File: config.mk
export PLATFORM = asap7
export DESIGN_NAME = ps2_rx_frame
export DESIGN_NICKNAME = d
export VERILOG_FILES = /design/src/rtl/ps2_pkg.sv /design/src/rtl/ps2_clk_filter.sv /design/src/rtl/ps2_rx_frame.sv
export SDC_FILE = /design/constraint.sdc
export NUM_CORES = 1
export LEC_CHECK = 0
export BUFFER_PORTS_ARGS = -buffer_cell BUFx4_ASAP7_75t_R
export CAP_MARGIN = 15
export CORE_MARGIN = 1.2
export CORE_UTILIZATION = 35
export CORNER = TC
export DETAILED_ROUTE_END_ITERATION = 6
export MAX_ROUTING_LAYER = M5
export PLACE_DENSITY = 0.55
export SYNTH_ARGS = -nofsm -noshare
export SYNTH_HDL_FRONTEND = slang
export SYNTH_SLANG_ARGS = --single-unit
export TNS_END_PERCENT = 1
File: constraint.sdc
# times in ps, capacitances in fF
create_clock -name clk -period 275 [get_ports clk]
set_clock_uncertainty 15 [all_clocks]
set_input_delay 13.75 -clock clk [delete_from_list [all_inputs] [get_ports clk]]
set_output_delay 13.75 -clock clk [all_outputs]
set_load 0.5 [all_outputs]
File: src/rtl/ps2_pkg.sv
// Shared PS/2 receive definitions: FSM states, frame layout and the protocol
// prefix codes that the keycode decode stage also uses.
package ps2_pkg;

    typedef enum logic [1:0] {
        IDLE  = 2'd0,
        RECV  = 2'd1,
        CHECK = 2'd2
    } ps2_state_e;

    localparam int PS2_FRAME_BITS = 11;

    localparam logic [7:0] PS2_BREAK_CODE = 8'hF0;
    localparam logic [7:0] PS2_EXT_CODE   = 8'hE0;

    // Bit positions inside the 10-bit shift register once a frame is complete.
    localparam int PS2_STOP_IDX = 9;
    localparam int PS2_PAR_IDX  = 8;

    // Odd parity over data plus parity bit: the XOR of all nine must be 1.
    function automatic logic ps2_parity_ok(input logic [8:0] data_par);
        return ^data_par;
    endfunction

endpackage

File: src/rtl/ps2_clk_filter.sv
// PS/2 line conditioning: 2-flop synchronisers on both pins, a FILTER_LEN-sample
// deglitcher on the clock line, and a one-cycle pulse on each filtered falling edge.
module ps2_clk_filter
    import ps2_pkg::*;
#(
    parameter int FILTER_LEN = 8
) (
    input  logic clk,
    input  logic reset,
    input  logic ps2c,
    input  logic ps2d,
    output logic ps2d_s,
    output logic fall_edge
);

    logic                  ps2c_meta_q, ps2c_s_q;
    logic                  ps2d_meta_q, ps2d_s_q;
    logic [FILTER_LEN-1:0] filt_q, filt_d;
    logic                  f_ps2c_q, f_ps2c_d;
    logic                  fall_edge_q, fall_edge_d;

    // NOTE: every always_comb output gets a default first so no latch is inferred.
    always_comb begin
        filt_d   = {ps2c_s_q, filt_q[FILTER_LEN-1:1]};
        f_ps2c_d = f_ps2c_q;
        if (&filt_q) begin
            f_ps2c_d = 1'b1;
        end else if (~|filt_q) begin
            f_ps2c_d = 1'b0;
        end
        fall_edge_d = f_ps2c_q & ~f_ps2c_d;
    end

    // Bus idles high, so everything resets to 1 to avoid a false edge out of reset.
    // NOTE: sequential state uses non-blocking assignments only.
    always_ff @(posedge clk) begin
        if (reset) begin
            ps2c_meta_q <= 1'b1;
            ps2c_s_q    <= 1'b1;
            ps2d_meta_q <= 1'b1;
            ps2d_s_q    <= 1'b1;
            filt_q      <= '1;
            f_ps2c_q    <= 1'b1;
            fall_edge_q <= 1'b0;
        end else begin
            ps2c_meta_q <= ps2c;
            ps2c_s_q    <= ps2c_meta_q;
            ps2d_meta_q <= ps2d;
            ps2d_s_q    <= ps2d_meta_q;
            filt_q      <= filt_d;
            f_ps2c_q    <= f_ps2c_d;
            fall_edge_q <= fall_edge_d;
        end
    end

    assign ps2d_s    = ps2d_s_q;
    assign fall_edge = fall_edge_q;

endmodule

File: src/rtl/ps2_rx_frame.sv
// PS/2 device-to-host frame receiver: start, 8 data bits LSB first, odd parity, stop.
// Define PS2_PARITY_CHECK_EN to reject frames with bad parity; otherwise only stop is checked.
module ps2_rx_frame
    import ps2_pkg::*;
#(
    parameter int FILTER_LEN  = 8,
    parameter int TIMEOUT_CYC = 50000
) (
    input  logic       clk,
    input  logic       reset,
    input  logic       ps2c,
    input  logic       ps2d,
    input  logic       rx_en,
    output logic [7:0] dout,
    output logic       rx_done_tick,
    output logic       frame_err
);

    localparam int TMO_W = $clog2(TIMEOUT_CYC);
    // Abort when the counter would step onto TIMEOUT_CYC-1, so the error pulse
    // lands exactly TIMEOUT_CYC cycles after the last edge.
    localparam logic [TMO_W-1:0] TMO_LAST = TMO_W'(TIMEOUT_CYC - 2);

    logic ps2d_s;
    logic fall_edge;

    ps2_clk_filter #(
        .FILTER_LEN(FILTER_LEN)
    ) u_clk_filter (
        .clk      (clk),
        .reset    (reset),
        .ps2c     (ps2c),
        .ps2d     (ps2d),
        .ps2d_s   (ps2d_s),
        .fall_edge(fall_edge)
    );

    ps2_state_e       state_q, state_d;
    logic [3:0]       n_q, n_d;
    logic [TMO_W-1:0] tmo_q, tmo_d;
    logic [9:0]       b_q, b_d;
    logic [7:0]       dout_q, dout_d;
    logic             tick_q, tick_d;
    logic             err_q, err_d;
    logic             frame_ok;

`ifdef PS2_PARITY_CHECK_EN
    assign frame_ok = b_q[PS2_STOP_IDX] & ps2_parity_ok(b_q[PS2_PAR_IDX:0]);
`else
    assign frame_ok = b_q[PS2_STOP_IDX];
`endif

    always_comb begin
        state_d = state_q;
        n_d     = n_q;
        tmo_d   = tmo_q;
        b_d     = b_q;
        dout_d  = dout_q;
        tick_d  = 1'b0;
        err_d   = 1'b0;
        case (state_q)
            IDLE: begin
                if (fall_edge && rx_en && !ps2d_s) begin
                    state_d = RECV;
                    n_d     = 4'd9;
                    tmo_d   = '0;
                end
            end
            RECV: begin
                if (fall_edge) begin
                    b_d   = {ps2d_s, b_q[9:1]};
                    tmo_d = '0;
                    if (n_q == 4'd0) begin
                        state_d = CHECK;
                    end else begin
                        n_d = n_q - 4'd1;
                    end
                end else if (tmo_q == TMO_LAST) begin
                    state_d = IDLE;
                    err_d   = 1'b1;
                    tmo_d   = '0;
                end else begin
                    tmo_d = tmo_q + TMO_W'(1);
                end
            end
            CHECK: begin
                state_d = IDLE;
                if (frame_ok) begin
                    dout_d = b_q[7:0];
                    tick_d = 1'b1;
                end else begin
                    err_d = 1'b1;
                end
            end
            default: state_d = IDLE;
        endcase
    end

    always_ff @(posedge clk) begin
        if (reset) begin
            state_q <= IDLE;
            n_q     <= '0;
            tmo_q   <= '0;
            b_q     <= '0;
            dout_q  <= '0;
            tick_q  <= 1'b0;
            err_q   <= 1'b0;
        end else begin
            state_q <= state_d;
            n_q     <= n_d;
            tmo_q   <= tmo_d;
            b_q     <= b_d;
            dout_q  <= dout_d;
            tick_q  <= tick_d;
            err_q   <= err_d;
        end
    end

    assign dout         = dout_q;
    assign rx_done_tick = tick_q;
    assign frame_err    = err_q;

endmodule

=== Word level (Yosys, flattened, before mapping) ===
Index checks and enable logic that the tools add are counted.

* Equal/unequal tests: 8
* Add/sub/neg operators: 2
* Reductions and logical operators: 14
* Bitwise gates (word level): 3
* Multiplexer cells: 20

{| class="wikitable"
|+ Operator list
! cell !! number
|-
| 16-bit 2-to-1 mux || 3
|-
| 16-bit one-hot mux with 2 select lines || 1
|-
| 16-bit by 1-bit adder with 16-bit output (second input constant) || 1
|-
| 16-bit equality test (second input constant) || 1
|-
| 4-bit 2-to-1 mux || 3
|-
| 2-bit 2-to-1 mux || 4
|-
| 4-bit one-hot mux with 2 select lines || 1
|-
| 8-bit AND reduction || 1
|-
| 8-bit OR reduction || 1
|-
| 1-bit 2-to-1 mux || 6
|-
| 2-bit AND reduction || 3
|-
| 4-bit logical NOT || 1
|-
| 2-bit inequality test (second input constant) || 2
|-
| 2-bit one-hot mux with 2 select lines || 1
|-
| 4-bit AND reduction || 1
|-
| 4-bit by 1-bit subtractor with 4-bit output (second input constant) || 1
|-
| 3-bit by 2-bit inequality test with 1-bit output (second input constant) || 1
|-
| 3-bit inequality test (second input constant) || 1
|-
| 3-bit AND reduction || 1
|-
| 2-bit by 1-bit equality test with 1-bit output (second input constant) || 1
|-
| 2-bit equality test (second input constant) || 1
|-
| 1-bit logical AND || 2
|-
| 2-bit logical NOT || 1
|-
| 2-bit by 1-bit inequality test with 1-bit output (second input constant) || 1
|-
| other kinds (6) || 7
|}

* Word-level logic and storage cells: 61
* Output and inout bits: 10
* Input port bits: 5
* Register bits after elaboration: 56

=== Depth between registers and ports, before layout ===
Gate-level depths: netlist (run 1).

* Word-level depth: 5
* Depth in mapped cells: 6
* Depth with buffers taken out: 5

=== Modules after synthesis ===
Synthesis (run 1) repeated with hierarchy kept, for this count alone.

* Cells, all modules: 255
* Area, all modules: 34.817 µm²

{| class="wikitable"
|+ Modules (own cells, without submodules)
! module !! cells an instance !! area each (µm²) !! instances
|-
| ps2_rx_frame || 217 || 28.504 || 1
|-
| ps2_clk_filter || 38 || 6.313 || 1
|}

=== Worst setup path after synthesis (run 1) ===
Ideal clock, no wire load.

* Kind: reg2reg
* Start point: register state_q[1]
* End point: register tmo_q[3]
* Buffers on the path: 1
* Setup slack: 6.0 ps
* Stages on the path, launching flop included: 7
* Period minus slack after synthesis: 269.0 ps
* Data arrival time: 236.8 ps
* Cell sequence: DFFHQNx1 AND2x2 AO32x1 BUFx4f NAND2x1 XNOR2x2 AND2x2

* Word-level cells in the longest chain between the ends: 3
* Elaborated cells between the ends (all ways): 6

{| class="wikitable"
|+ Ends and longest elaborated chain
! element !! line !! text
|-
| from (decl) || ps2_rx_frame.sv:38 || <nowiki>ps2_state_e state_q, state_d;</nowiki>
|-
| from (signal assigned) || ps2_rx_frame.sv:109 || <nowiki>state_q <= state_d;</nowiki>
|-
| 2-bit by 1-bit equality test with 1-bit output / 2-bit logical NOT (equally long branches) || ps2_rx_frame.sv:61 || <nowiki>case (state_q)</nowiki>
|-
| 2-bit nonzero test (no source line) / 2-bit inequality test (equally long branches) || n/a ||
|-
| 2-bit AND reduction (no source line) || n/a ||
|-
| to (signal assigned) || ps2_rx_frame.sv:111 || <nowiki>tmo_q <= tmo_d;</nowiki>
|-
| to (decl) || ps2_rx_frame.sv:40 || <nowiki>logic [TMO_W-1:0] tmo_q, tmo_d;</nowiki>
|}

Several ways; a longest one is shown, not always the timed one.
A chain may end at the register's enable or synchronous reset.

=== Worst setup path in the final report (run 1) ===
* Start point: register tmo_q[6]
* End point: register tmo_q[14]

* Word-level cells in the longest chain between the ends: 4
* Elaborated cells between the ends (all ways): 5

{| class="wikitable"
|+ Ends and longest elaborated chain
! element !! line !! text
|-
| 16-bit by 1-bit adder with 16-bit output / 16-bit equality test (equally long branches) || ps2_rx_frame.sv:83, ps2_rx_frame.sv:78 ||
|-
| 16-bit 2-to-1 mux * || ps2_rx_frame.sv:78 || <nowiki>end else if (tmo_q == TMO_LAST) begin</nowiki>
|-
| 16-bit 2-to-1 mux * || ps2_rx_frame.sv:70 || <nowiki>if (fall_edge) begin</nowiki>
|-
| 16-bit one-hot mux with 2 select lines * || ps2_rx_frame.sv:61 ||
|}

Mark *: on every way between the ends. The rest lies on a longest branch, timed or not.

==> flow_summary.toml, run 1 <==
[synth]
yosysUniqueCellTypes = 31
syn_area_um2 = 35.01
synth.net_count = 266
synth_area_leader_cell = "DFFHQNx1"
ys_seq_area_share_pct = 46.65
synthCells = 261
yosysWarnings = 1
netlist.area_leader.share_pct = 46.65
avgSynthCellArea_um2 = 0.1341
ys_top_cells_by_area = "DFFHQNx1, NAND2x1, OA211x2, INVx1, OA21x2"
ys_seq_elements = 56

[final_layout]
antenna_cells = 0
fin_cells = 380
utilization_pct = 43.13
final_common_cell = "DFFHQNx1"
num-nets-final = 312
syn_to_final_growth_pct = 18.99
drive_above_1_share_pct = 37.99
final_cell_mix = "DFFHQNx1, INVx1, NAND2x1"
n_fill_cell = 474

[power_and_ir_drop]
power_uw = 393.9
clkPwrFrac_pct = 35.2
power.share.switching_pct = 20.90
combPwrFrac_pct = 3.5
p_leak_nw = 42.71
switchingPower_uw = 82.34
max-vdd-ir-drop_v = 0.003377
seqPwrFrac_pct = 61.3
p_per_area_mw_per_mm2 = 9457
power.internal_uw = 311.6

[clock_network]
clk_pin_slew_ps = 48
cts_max_level = 2
post_cts.repair.setup_buffers = 0
insertion_delay_ps = 60
cts_tree = "built"
cts_buffers = 5
clk_root_buffer_cell = "BUFx2"
cts_num_sinks = 56
cts_buffer_depth = 2

[die]
ioPinCount = 15
fp.dieH_um = 12.40
fp-row-count = 36
core-area_um2 = 96.58
die-area_um2 = 153.8
die_x_um = 12.40
initial_core_util_pct = 36.25

[critical_path]
r2r_end = "tmo_q[14]$_SDFFE_PP0P_"
path_class = "register to register"
cp-endpoint = "tmo_q[14]$_SDFFE_PP0P_"
crit_fanout = 4
reg2reg_slack_ps = 5
critPathLaunchType = "register"
cp-startpoint = "tmo_q[6]$_SDFFE_PP0P_"
ff2ff_path_depth = 4
cp.arrival_ps = 300
worstReg2RegStart = "tmo_q[6]$_SDFFE_PP0P_"
cp-end-kind = "register"
required_ps = 305

[timing]
tightest_slew_ps = 90.39
period_needed_ps = 270.0
fmax_mhz = 3703
hold_viol_final = 0
slew_headroom_pct = 71.75
finalSetupViolCount = 0
period_share_pct = 98.20
holdWs_ps = 5.798
setup_ws_ps = 4.961
report.final.slew_viol_count = 0
grt_setup_unrepaired = "yes"

[detailed_routing]
post_drt_wl_per_cell_um = 1.447
drtAntennaViolNets = 0
dr.first_iter.drc_count = 42
drt_pass1_iterations = 2
drc = 0
wl_m4_um = 35
wl_m2_um = 242
routed_wl_um = 550
dr_total_vias = 2234
detail_route.vias_per_cell = 5.879
wl_m3_um = 260

[global_routing]
grt_max_degree = 38
grt_usage_pct = 5.925
grt_pass1_vias = 2098
overflow = 0
grt_pass1_wl_um = 916

[min_path]
hp-class = "input pin to register"

[placement]
place.gp.congestion = 0.5367
portBuffers = 14
dp_slack_ps = 0.6164
dp.cells = 363
dp.final_hpwl_um = 395.2

[run_status]
status = "finished clean"

[flow_run]
maxCapViolCount = 0
[worst min path at each step]
stage,from,to,depth (start not counted)
after global placement,u_clk_filter.ps2c_s_q$_SDFF_PP1_,u_clk_filter.filt_q[7]$_SDFF_PP1_,1
after CTS,reset,tmo_q[4]$_SDFFE_PP0P_,4
after floorplan,ps2c,u_clk_filter.ps2c_meta_q$_SDFF_PP1_,1
final,reset,tmo_q[4]$_SDFFE_PP0P_,4
after global routing,reset,tmo_q[4]$_SDFFE_PP0P_,4
after detailed placement,u_clk_filter.ps2c_meta_q$_SDFF_PP1_,u_clk_filter.ps2c_s_q$_SDFF_PP1_,1
[layout make-up]
class                           count  area [um2]  share of cell area [%]
Timing Repair Buffer               50       4.505                   10.82
Clock buffer                        8      0.9914                   2.380
Sequential cell                    56       16.33                   39.20
Tap cell                           72       2.100                   5.040
Multi-Input combinational cell    155       16.01                   38.43
Inverter                           39       1.720                   4.130
[Yosys cell counts]
cell,count
BUFx2,8
AOI22x1,1
OR2x2,2
NAND2x1,33
NAND2x2,1
OAI21x1,6
INVx1,38
OR4x2,1
AND3x1,10
AND5x2,1
DFFHQNx1,56
XNOR2x2,5
OA211x2,23
AO21x1,7
OR3x1,6
AND5x1,3
NAND3x1,1
BUFx4f,1
AOI211x1,1
BUFx6f,2
NOR2x1,12
INVx2,1
AND4x1,7
OR5x2,1
OR2x4,1
AOI21x1,1
AND2x2,9
OR5x1,1
OR4x1,8
AO32x1,3
OA21x2,11
[per-layer routing]
metal | up-vias | GRT usage, % | part of all wire [%]
M1 | 975 | - | -
M2 | 1175 | 10.49 | 44
M5 | 0 | 1.351 | 2.2
M3 | 75 | 9.034 | 47
M4 | 9 | 1.284 | 6.4
M7 | - | - | 0
M6 | 0 | - | 0
[kinds of logic (layout without fill, tap and decap cells)]
kind of cell / Yosys count / after routing / synth area share [%]
xor gates and xnor gates: 5 / 5 / 2.291
buffers and inverters: 50 / 97 / 7.747
DFF: 56 / 56 / 46.65
and+or+nand+nor: 97 / 97 / 26.45
AOI/OAI and AO/OA: 53 / 53 / 16.87
[per-stage QoR]
step / instance area [um2] / TNS [ps]
after global routing: 41.66 / -0.9225
after CTS: 41.63 / 0
after detailed placement: 39.96 / 0
after floorplan: 35.01 / 0
after global placement: 39.96 / 0
final: 41.66 / 0
[worst max-delay path, cell delays in order (launching register included)]
cell      delay (ps)
DFFHQNx1          72
OR5x2             68
OR3x1             42
OR4x2             49
OAI21x1            9
[sequential cells by signal, indices dropped and copies added, names as in the netlist]
name and count:
u_clk_filter.fall_edge 1, u_clk_filter.ps2d_meta_q 1, n_q 4, b_q 10, u_clk_filter.ps2c_meta_q 1, u_clk_filter.filt_q 8
dout 8, u_clk_filter.f_ps2c_q 1, rx_done_tick 1, u_clk_filter.ps2c_s_q 1, u_clk_filter.ps2d_s 1, tmo_q 16
frame_err 1, state_q 2
[power groups by stage]
stage | Clock, mW | Sequential (mW) | Combinational [mW]
final | 0.139 | 0.241 | 0.0139
after global routing | 0.147 | 0.242 | 0.0147
after CTS | 0.141 | 0.241 | 0.0141
after detailed placement | 0 | 0.253 | 0.0121
after global placement | 0 | 0.253 | 0.0121
after floorplan | 0 | 0.253 | 0.00866
[repair_timing]
item,4_1_cts,5_1_grt
hold endpoints to repair,8,0
resized for setup,1,2
pin swaps,0,1
hold buffers,9,0
endpoints found under the setup margin,2,5
Note: power is estimated with default switching activity, not from simulation.
==> run 2, diff against run 1 <==
--- a/config.mk
+++ b/config.mk
@@ -13,6 +13,7 @@
 export DETAILED_ROUTE_END_ITERATION = 6
 export MAX_ROUTING_LAYER = M5
 export PLACE_DENSITY = 0.55
+export RECOVER_POWER = 100
 export SYNTH_ARGS = -nofsm -noshare
 export SYNTH_HDL_FRONTEND = slang
 export SYNTH_SLANG_ARGS = --single-unit
==> run 2 against run 1 <==
  * Flip-flop and latch count unchanged
  * Cell area decreased by 0.46%
  * Worst setup slack got worse by 0.36 ps
  * Cell count unchanged
  * Critical path depth unchanged
  * Clock power about the same
  * Via count increased by 0.54%
  * Combinational power about the same
  * Critical path type unchanged
  * Largest cell class unchanged
  * Highest routed layer unchanged
==> flow_summary.toml, run 2 (synthesis gave the netlist of run 1 again) <==
[global_routing]
overflow = 0
grt_pass1_vias = 2098
grt_pass1_wl_um = 916
grt_usage_pct = 5.925
grt_max_degree = 38

[die]
fp-row-count = 36
initial_core_util_pct = 36.25
ioPinCount = 15
die-area_um2 = 153.8
die_x_um = 12.40
core-area_um2 = 96.58
fp.dieH_um = 12.40

[detailed_routing]
drt_pass1_iterations = 2
drtAntennaViolNets = 0
detail_route.vias_per_cell = 5.911
drc = 0
post_drt_wl_per_cell_um = 1.453
wl_m3_um = 263
wl_m2_um = 244
dr.first_iter.drc_count = 32
wl_m4_um = 33
dr_total_vias = 2246
top_layer = "M5"
routed_wl_um = 552

[timing]
hold_viol_final = 0
grt_setup_unrepaired = "yes"
period_share_pct = 98.33
tightest_slew_ps = 133.0
report.final.slew_viol_count = 0
slew_headroom_pct = 58.43
period_needed_ps = 270.4
finalSetupViolCount = 0
fmax_mhz = 3698

[min_path]
min_from = "reset"
hp-class = "input pin to register"

[clock_network]
cts_buffer_depth = 2
clk_pin_slew_ps = 48
insertion_delay_ps = 60
cts_buffers = 5
cts_max_level = 2
clk_root_buffer_cell = "BUFx2"
cts_num_sinks = 56
cts_tree = "built"

[placement]
place.gp.congestion = 0.5367
dp.final_hpwl_um = 395.2
place_area_um2 = 39.96
portBuffers = 14

[critical_path]
required_ps = 305
cp-end-kind = "register"
cp.arrival_ps = 300
critPathLaunchType = "register"
crit_fanout = 4
worstReg2RegStart = "tmo_q[6]$_SDFFE_PP0P_"
cp-startpoint = "tmo_q[6]$_SDFFE_PP0P_"
path_class = "register to register"

[run_status]
status = "finished clean"

[final_layout]
design_area_um2 = 41.47
largest-register = "tmo_q"
drive_above_1_share_pct = 37.99
num-nets-final = 312
antenna_cells = 0
largest_register_ffs = 16
syn_to_final_growth_pct = 18.45
final_common_cell = "DFFHQNx1"
final_cell_mix = "DFFHQNx1, INVx1, NAND2x1"
reg_top3 = "tmo_q x16, b_q x10"

[power_and_ir_drop]
p_leak_nw = 41.93
max-vdd-ir-drop_v = 0.003374
power_uw = 393.7
p_per_area_mw_per_mm2 = 9495

[flow_run]
maxCapViolCount = 0
run 2: layer usage:
metal  up-vias  GRT usage, %
M1         975             -
M2        1200         10.49
M3          64         9.034
M4           7         1.284
M5           0         1.351
M6           0             -
M7           -             -
run 2: power by group:
| part | internal, mW | switching (mW) | total [mW] |
|---|---|---|---|
| registers | 0.240 | 0.00122 | 0.241 |
| logic | 0.00664 | 0.00717 | 0.0138 |
| clock network | 0.0647 | 0.0738 | 0.139 |
| total | 0.311 | 0.0822 | 0.394 |
run 2: layout make-up:
| type | instances | area [um2] |
|---|---|---|
| Timing Repair Buffer | 50 | 4.316 |
| Sequential cell | 56 | 16.33 |
| Clock buffer | 8 | 0.9914 |
| Inverter | 39 | 1.720 |
| Fill cell | 479 | 55.11 |
| Tap cell | 72 | 2.100 |
| Multi-Input combinational cell | 155 | 16.01 |
run 2: path summary, 6_finish.rpt:
path	cells after the start	to	slack [ps]
hold reg to reg	1	u_clk_filter.ps2c_s_q$_SDFF_PP1_	29
hold / removal	4	tmo_q[4]$_SDFFE_PP0P_	6
setup / recovery	4	tmo_q[14]$_SDFFE_PP0P_	5
setup reg to reg	4	tmo_q[14]$_SDFFE_PP0P_	5
run 2: repair_timing:
item,4_1_cts,5_1_grt
setup buffers,0,0
endpoints found under the hold margin,8,0
setup endpoints to repair,2,5
pin swaps,0,1
hold buffers,9,0
gates resized for setup,1,2
run 2: worst max-delay path: stages, from the launching register on:
cell,delay [ps]
DFFHQNx1,72
OR5x2,68
OR3x1,43
OR4x2,49
OAI21x1,9
run 2: stage by stage:
step / hold slack [ps] / worst slack, ps / setup TNS (ps) / util, % / cells
5_1_grt: 2.784 / -0.9225 / -0.9225 / 42.93 / 380
6_report: 5.759 / 4.602 / 0 / 42.93 / 380
3_3_place_gp: 30.88 / 4.777 / 0 / 41.38 / 363
2_1_floorplan: 8.874 / 6.010 / 0 / - / 261
4_1_cts: 3.987 / 4.053 / 0 / 43.10 / 380
3_5_place_dp: 30.91 / 0.6164 / 0 / 41.38 / 363
==> run 3, diff against run 2 <==
--- a/config.mk
+++ b/config.mk
@@ -5,6 +5,7 @@
 export SDC_FILE = /design/constraint.sdc
 export NUM_CORES = 1
 export LEC_CHECK = 0
+export ABC_AREA = 1
 export BUFFER_PORTS_ARGS = -buffer_cell BUFx4_ASAP7_75t_R
 export CAP_MARGIN = 15
 export CORE_MARGIN = 1.2
==> run 3 against run 2 <==
  * Die area grew 5.8%
  * Wire length is 4.0% lower
  * Cell area up 4.4%
  * Register-to-register slack better by 8 ps
  * Total power grew 1.8%
  * Area after synthesis rose by 7.2%
  * Critical path depth grew 4
  * Flip-flop and latch count stayed put
  * Hold slack worse by 2.1 ps
  * Largest cell class is now multi-input combinational cells
==> flow_summary.toml, run 3 <==
[run_status]
status = "finished clean"

[timing]
fmax_mhz = 3808
holdWs_ps = 3.616
finalSetupViolCount = 0
grt_setup_unrepaired = "yes"
slew_headroom_pct = 64.93
report.final.slew_viol_count = 0
period_needed_ps = 262.6
hold_viol_final = 0
period_share_pct = 95.50
tightest_slew_ps = 112.2

[die]
die-area_um2 = 162.6
core-area_um2 = 102.5
die_x_um = 12.75
initial_core_util_pct = 36.60
ioPinCount = 15
fp.dieH_um = 12.75
fp-row-count = 37

[detailed_routing]
dr_total_vias = 2164
wl_m2_um = 248
wl_m3_um = 249
drt_pass1_iterations = 2
detail_route.vias_per_cell = 5.563
routed_wl_um = 530
drtAntennaViolNets = 0
post_drt_wl_per_cell_um = 1.362
drc = 0
wl_m4_um = 21
dr.first_iter.drc_count = 50

[critical_path]
required_ps = 307
critPathLaunchType = "register"
crit_fanout = 10
cp-startpoint = "state_q[1]$_SDFFE_PP0P_"
cp-end-kind = "register"
cp.arrival_ps = 294
ff2ff_path_depth = 8
path_class = "register to register"
worstReg2RegStart = "state_q[1]$_SDFFE_PP0P_"

[clock_network]
clk_root_buffer_cell = "BUFx2"
cts_tree = "built"
cts_max_level = 2
insertion_delay_ps = 63
cts_num_sinks = 56
clk_pin_slew_ps = 55
cts_buffers = 5
cts_buffer_depth = 2

[final_layout]
antenna_cells = 0
final_common_cell = "DFFHQNx1"
syn_to_final_growth_pct = 15.35
utilization_pct = 42.22
n_fill_cell = 522
final_cell_mix = "DFFHQNx1, NAND2x1, INVx1"
num-nets-final = 319
fin_cells = 389
largest-register = "tmo_q"
largest_register_ffs = 16
drive_above_1_share_pct = 24.13
reg_top3 = "tmo_q x16, b_q x10"

[synth]
ys_top_cells_by_area = "DFFHQNx1, NAND2x1, AOI21x1, NOR2x1, AO21x1"
synth.net_count = 285
avgSynthCellArea_um2 = 0.1340
synth_commonest_cells = "DFFHQNx1, NAND2x1, INVx1"
ys_dominant_reg_cell = "DFFHQNx1"
synth.most_common_cell = "DFFHQNx1"
synthCells = 280
ys_seq_area_share_pct = 43.53
yosysUniqueCellTypes = 29
synth_area_leader_cell = "DFFHQNx1"
ys_seq_elements = 56
synthArstFlopShare_pct = 0
yosysWarnings = 1
syn_area_um2 = 37.51
netlist.area_leader.share_pct = 43.53

[global_routing]
grt_pass1_wl_um = 938
overflow = 0
grt_pass1_vias = 2152
grt_usage_pct = 5.565
grt_max_degree = 28

[power_and_ir_drop]
p_leak_nw = 38.98
power_uw = 400.8
p_per_area_mw_per_mm2 = 9263
max-vdd-ir-drop_v = 0.004599

[min_path]
holdPathStages = 6
hp-class = "input pin to register"
min_from = "rx_en"

[flow_run]
maxCapViolCount = 0

[placement]
portBuffers = 14
place.gp.congestion = 0.5468
dp.final_hpwl_um = 399.7
dp.cells = 371
[run 3: cell count changes in the layout (fill, tap and decap cells not counted), moves of 6 or more]
cell / delta
AO21x1: +16
OA211x2: -22
BUFx3: -8
OR4x1: -6
NOR2x1: +14
AOI21x1: +29
BUFx2: -8
NAND2x1: +7
OA21x2: -9
INVx1: -6
[run 3: power by group]
| group | switching [mW] | leakage [nW] | internal [mW] | total [mW] |
|---|---|---|---|---|
| Clock | 0.0859 | 1.36 | 0.0611 | 0.147 |
| Combinational | 0.00745 | 25.4 | 0.00619 | 0.0137 |
| Sequential | 0.000712 | 12.2 | 0.239 | 0.240 |
| Total | 0.0941 | 39.0 | 0.307 | 0.401 |
[run 3: cells by family (layout without fill, tap and decap cells)]
kind of cell / after synthesis / in the layout / share of synthesized area, %
buffers and inverters: 46 / 81 / 7.073
DFF: 56 / 56 / 43.53
AOI/OAI and AO/OA: 68 / 68 / 20.13
xor gates and xnor gates: 5 / 5 / 2.138
and+or+nand+nor: 105 / 105 / 27.13
[run 3: layout make-up]
type                    count  area [um2]  area share, %
clock buffers               6      0.8019          1.853
flip-flops and latches     56       16.33          37.74
clock inverters             2      0.4520          1.044
well taps                  74       2.158          4.987
repair buffers             36       3.222          7.446
inverters                  37       1.779          4.111
multi-input cells         178       18.53          42.82
[run 3: timing repair]
| item | in CTS | in global routing |
|---|---|---|
| setup buffers | 0 | 1 |
| endpoints found under the setup margin | 0 | 9 |
| gates resized for setup | 0 | 1 |
| hold endpoints to repair | 24 | 1 |
| hold buffers | 8 | 1 |
[run 3: critical path, cell delays in order, from the launching register on]
cell and delay, ps:
DFFHQNx1 68, BUFx3 25, INVx3 12, NOR2x2 17
NAND2x1 16, AOI21x1 24, OAI21x1 18, BUFx4f 33
AOI211x1 18
[run 3: path summary, 6_finish.rpt]
kind / slack, ps / end
max: 12 / tmo_q[10]$_SDFFE_PP0P_
min: 4 / state_q[1]$_SDFFE_PP0P_
max reg2reg: 12 / tmo_q[10]$_SDFFE_PP0P_
min reg2reg: 30 / u_clk_filter.ps2d_s$_SDFF_PP1_
[run 3: per-stage QoR]
| stage | TNS [ps] | area, um2 | setup slack (ps) |
|---|---|---|---|
| 3_5_place_dp | 0 | 41.28 | 16.72 |
| 3_3_place_gp | 0 | 41.28 | 18.92 |
| 5_1_grt | -2.063 | 43.27 | -1.195 |
| 6_report | 0 | 43.27 | 12.37 |
| 4_1_cts | 0 | 43.11 | 6.105 |
| 2_1_floorplan | 0 | 37.51 | 12.94 |
[run 3: routing by layer]
layer,GRT usage [%],vias to the layer above,share of wire [%]
M1,-,962,-
M2,9.956,1143,47
M3,8.324,50,47
M4,1.427,9,4.0
M5,1.145,0,2.1
M6,-,0,0
M7,-,-,0
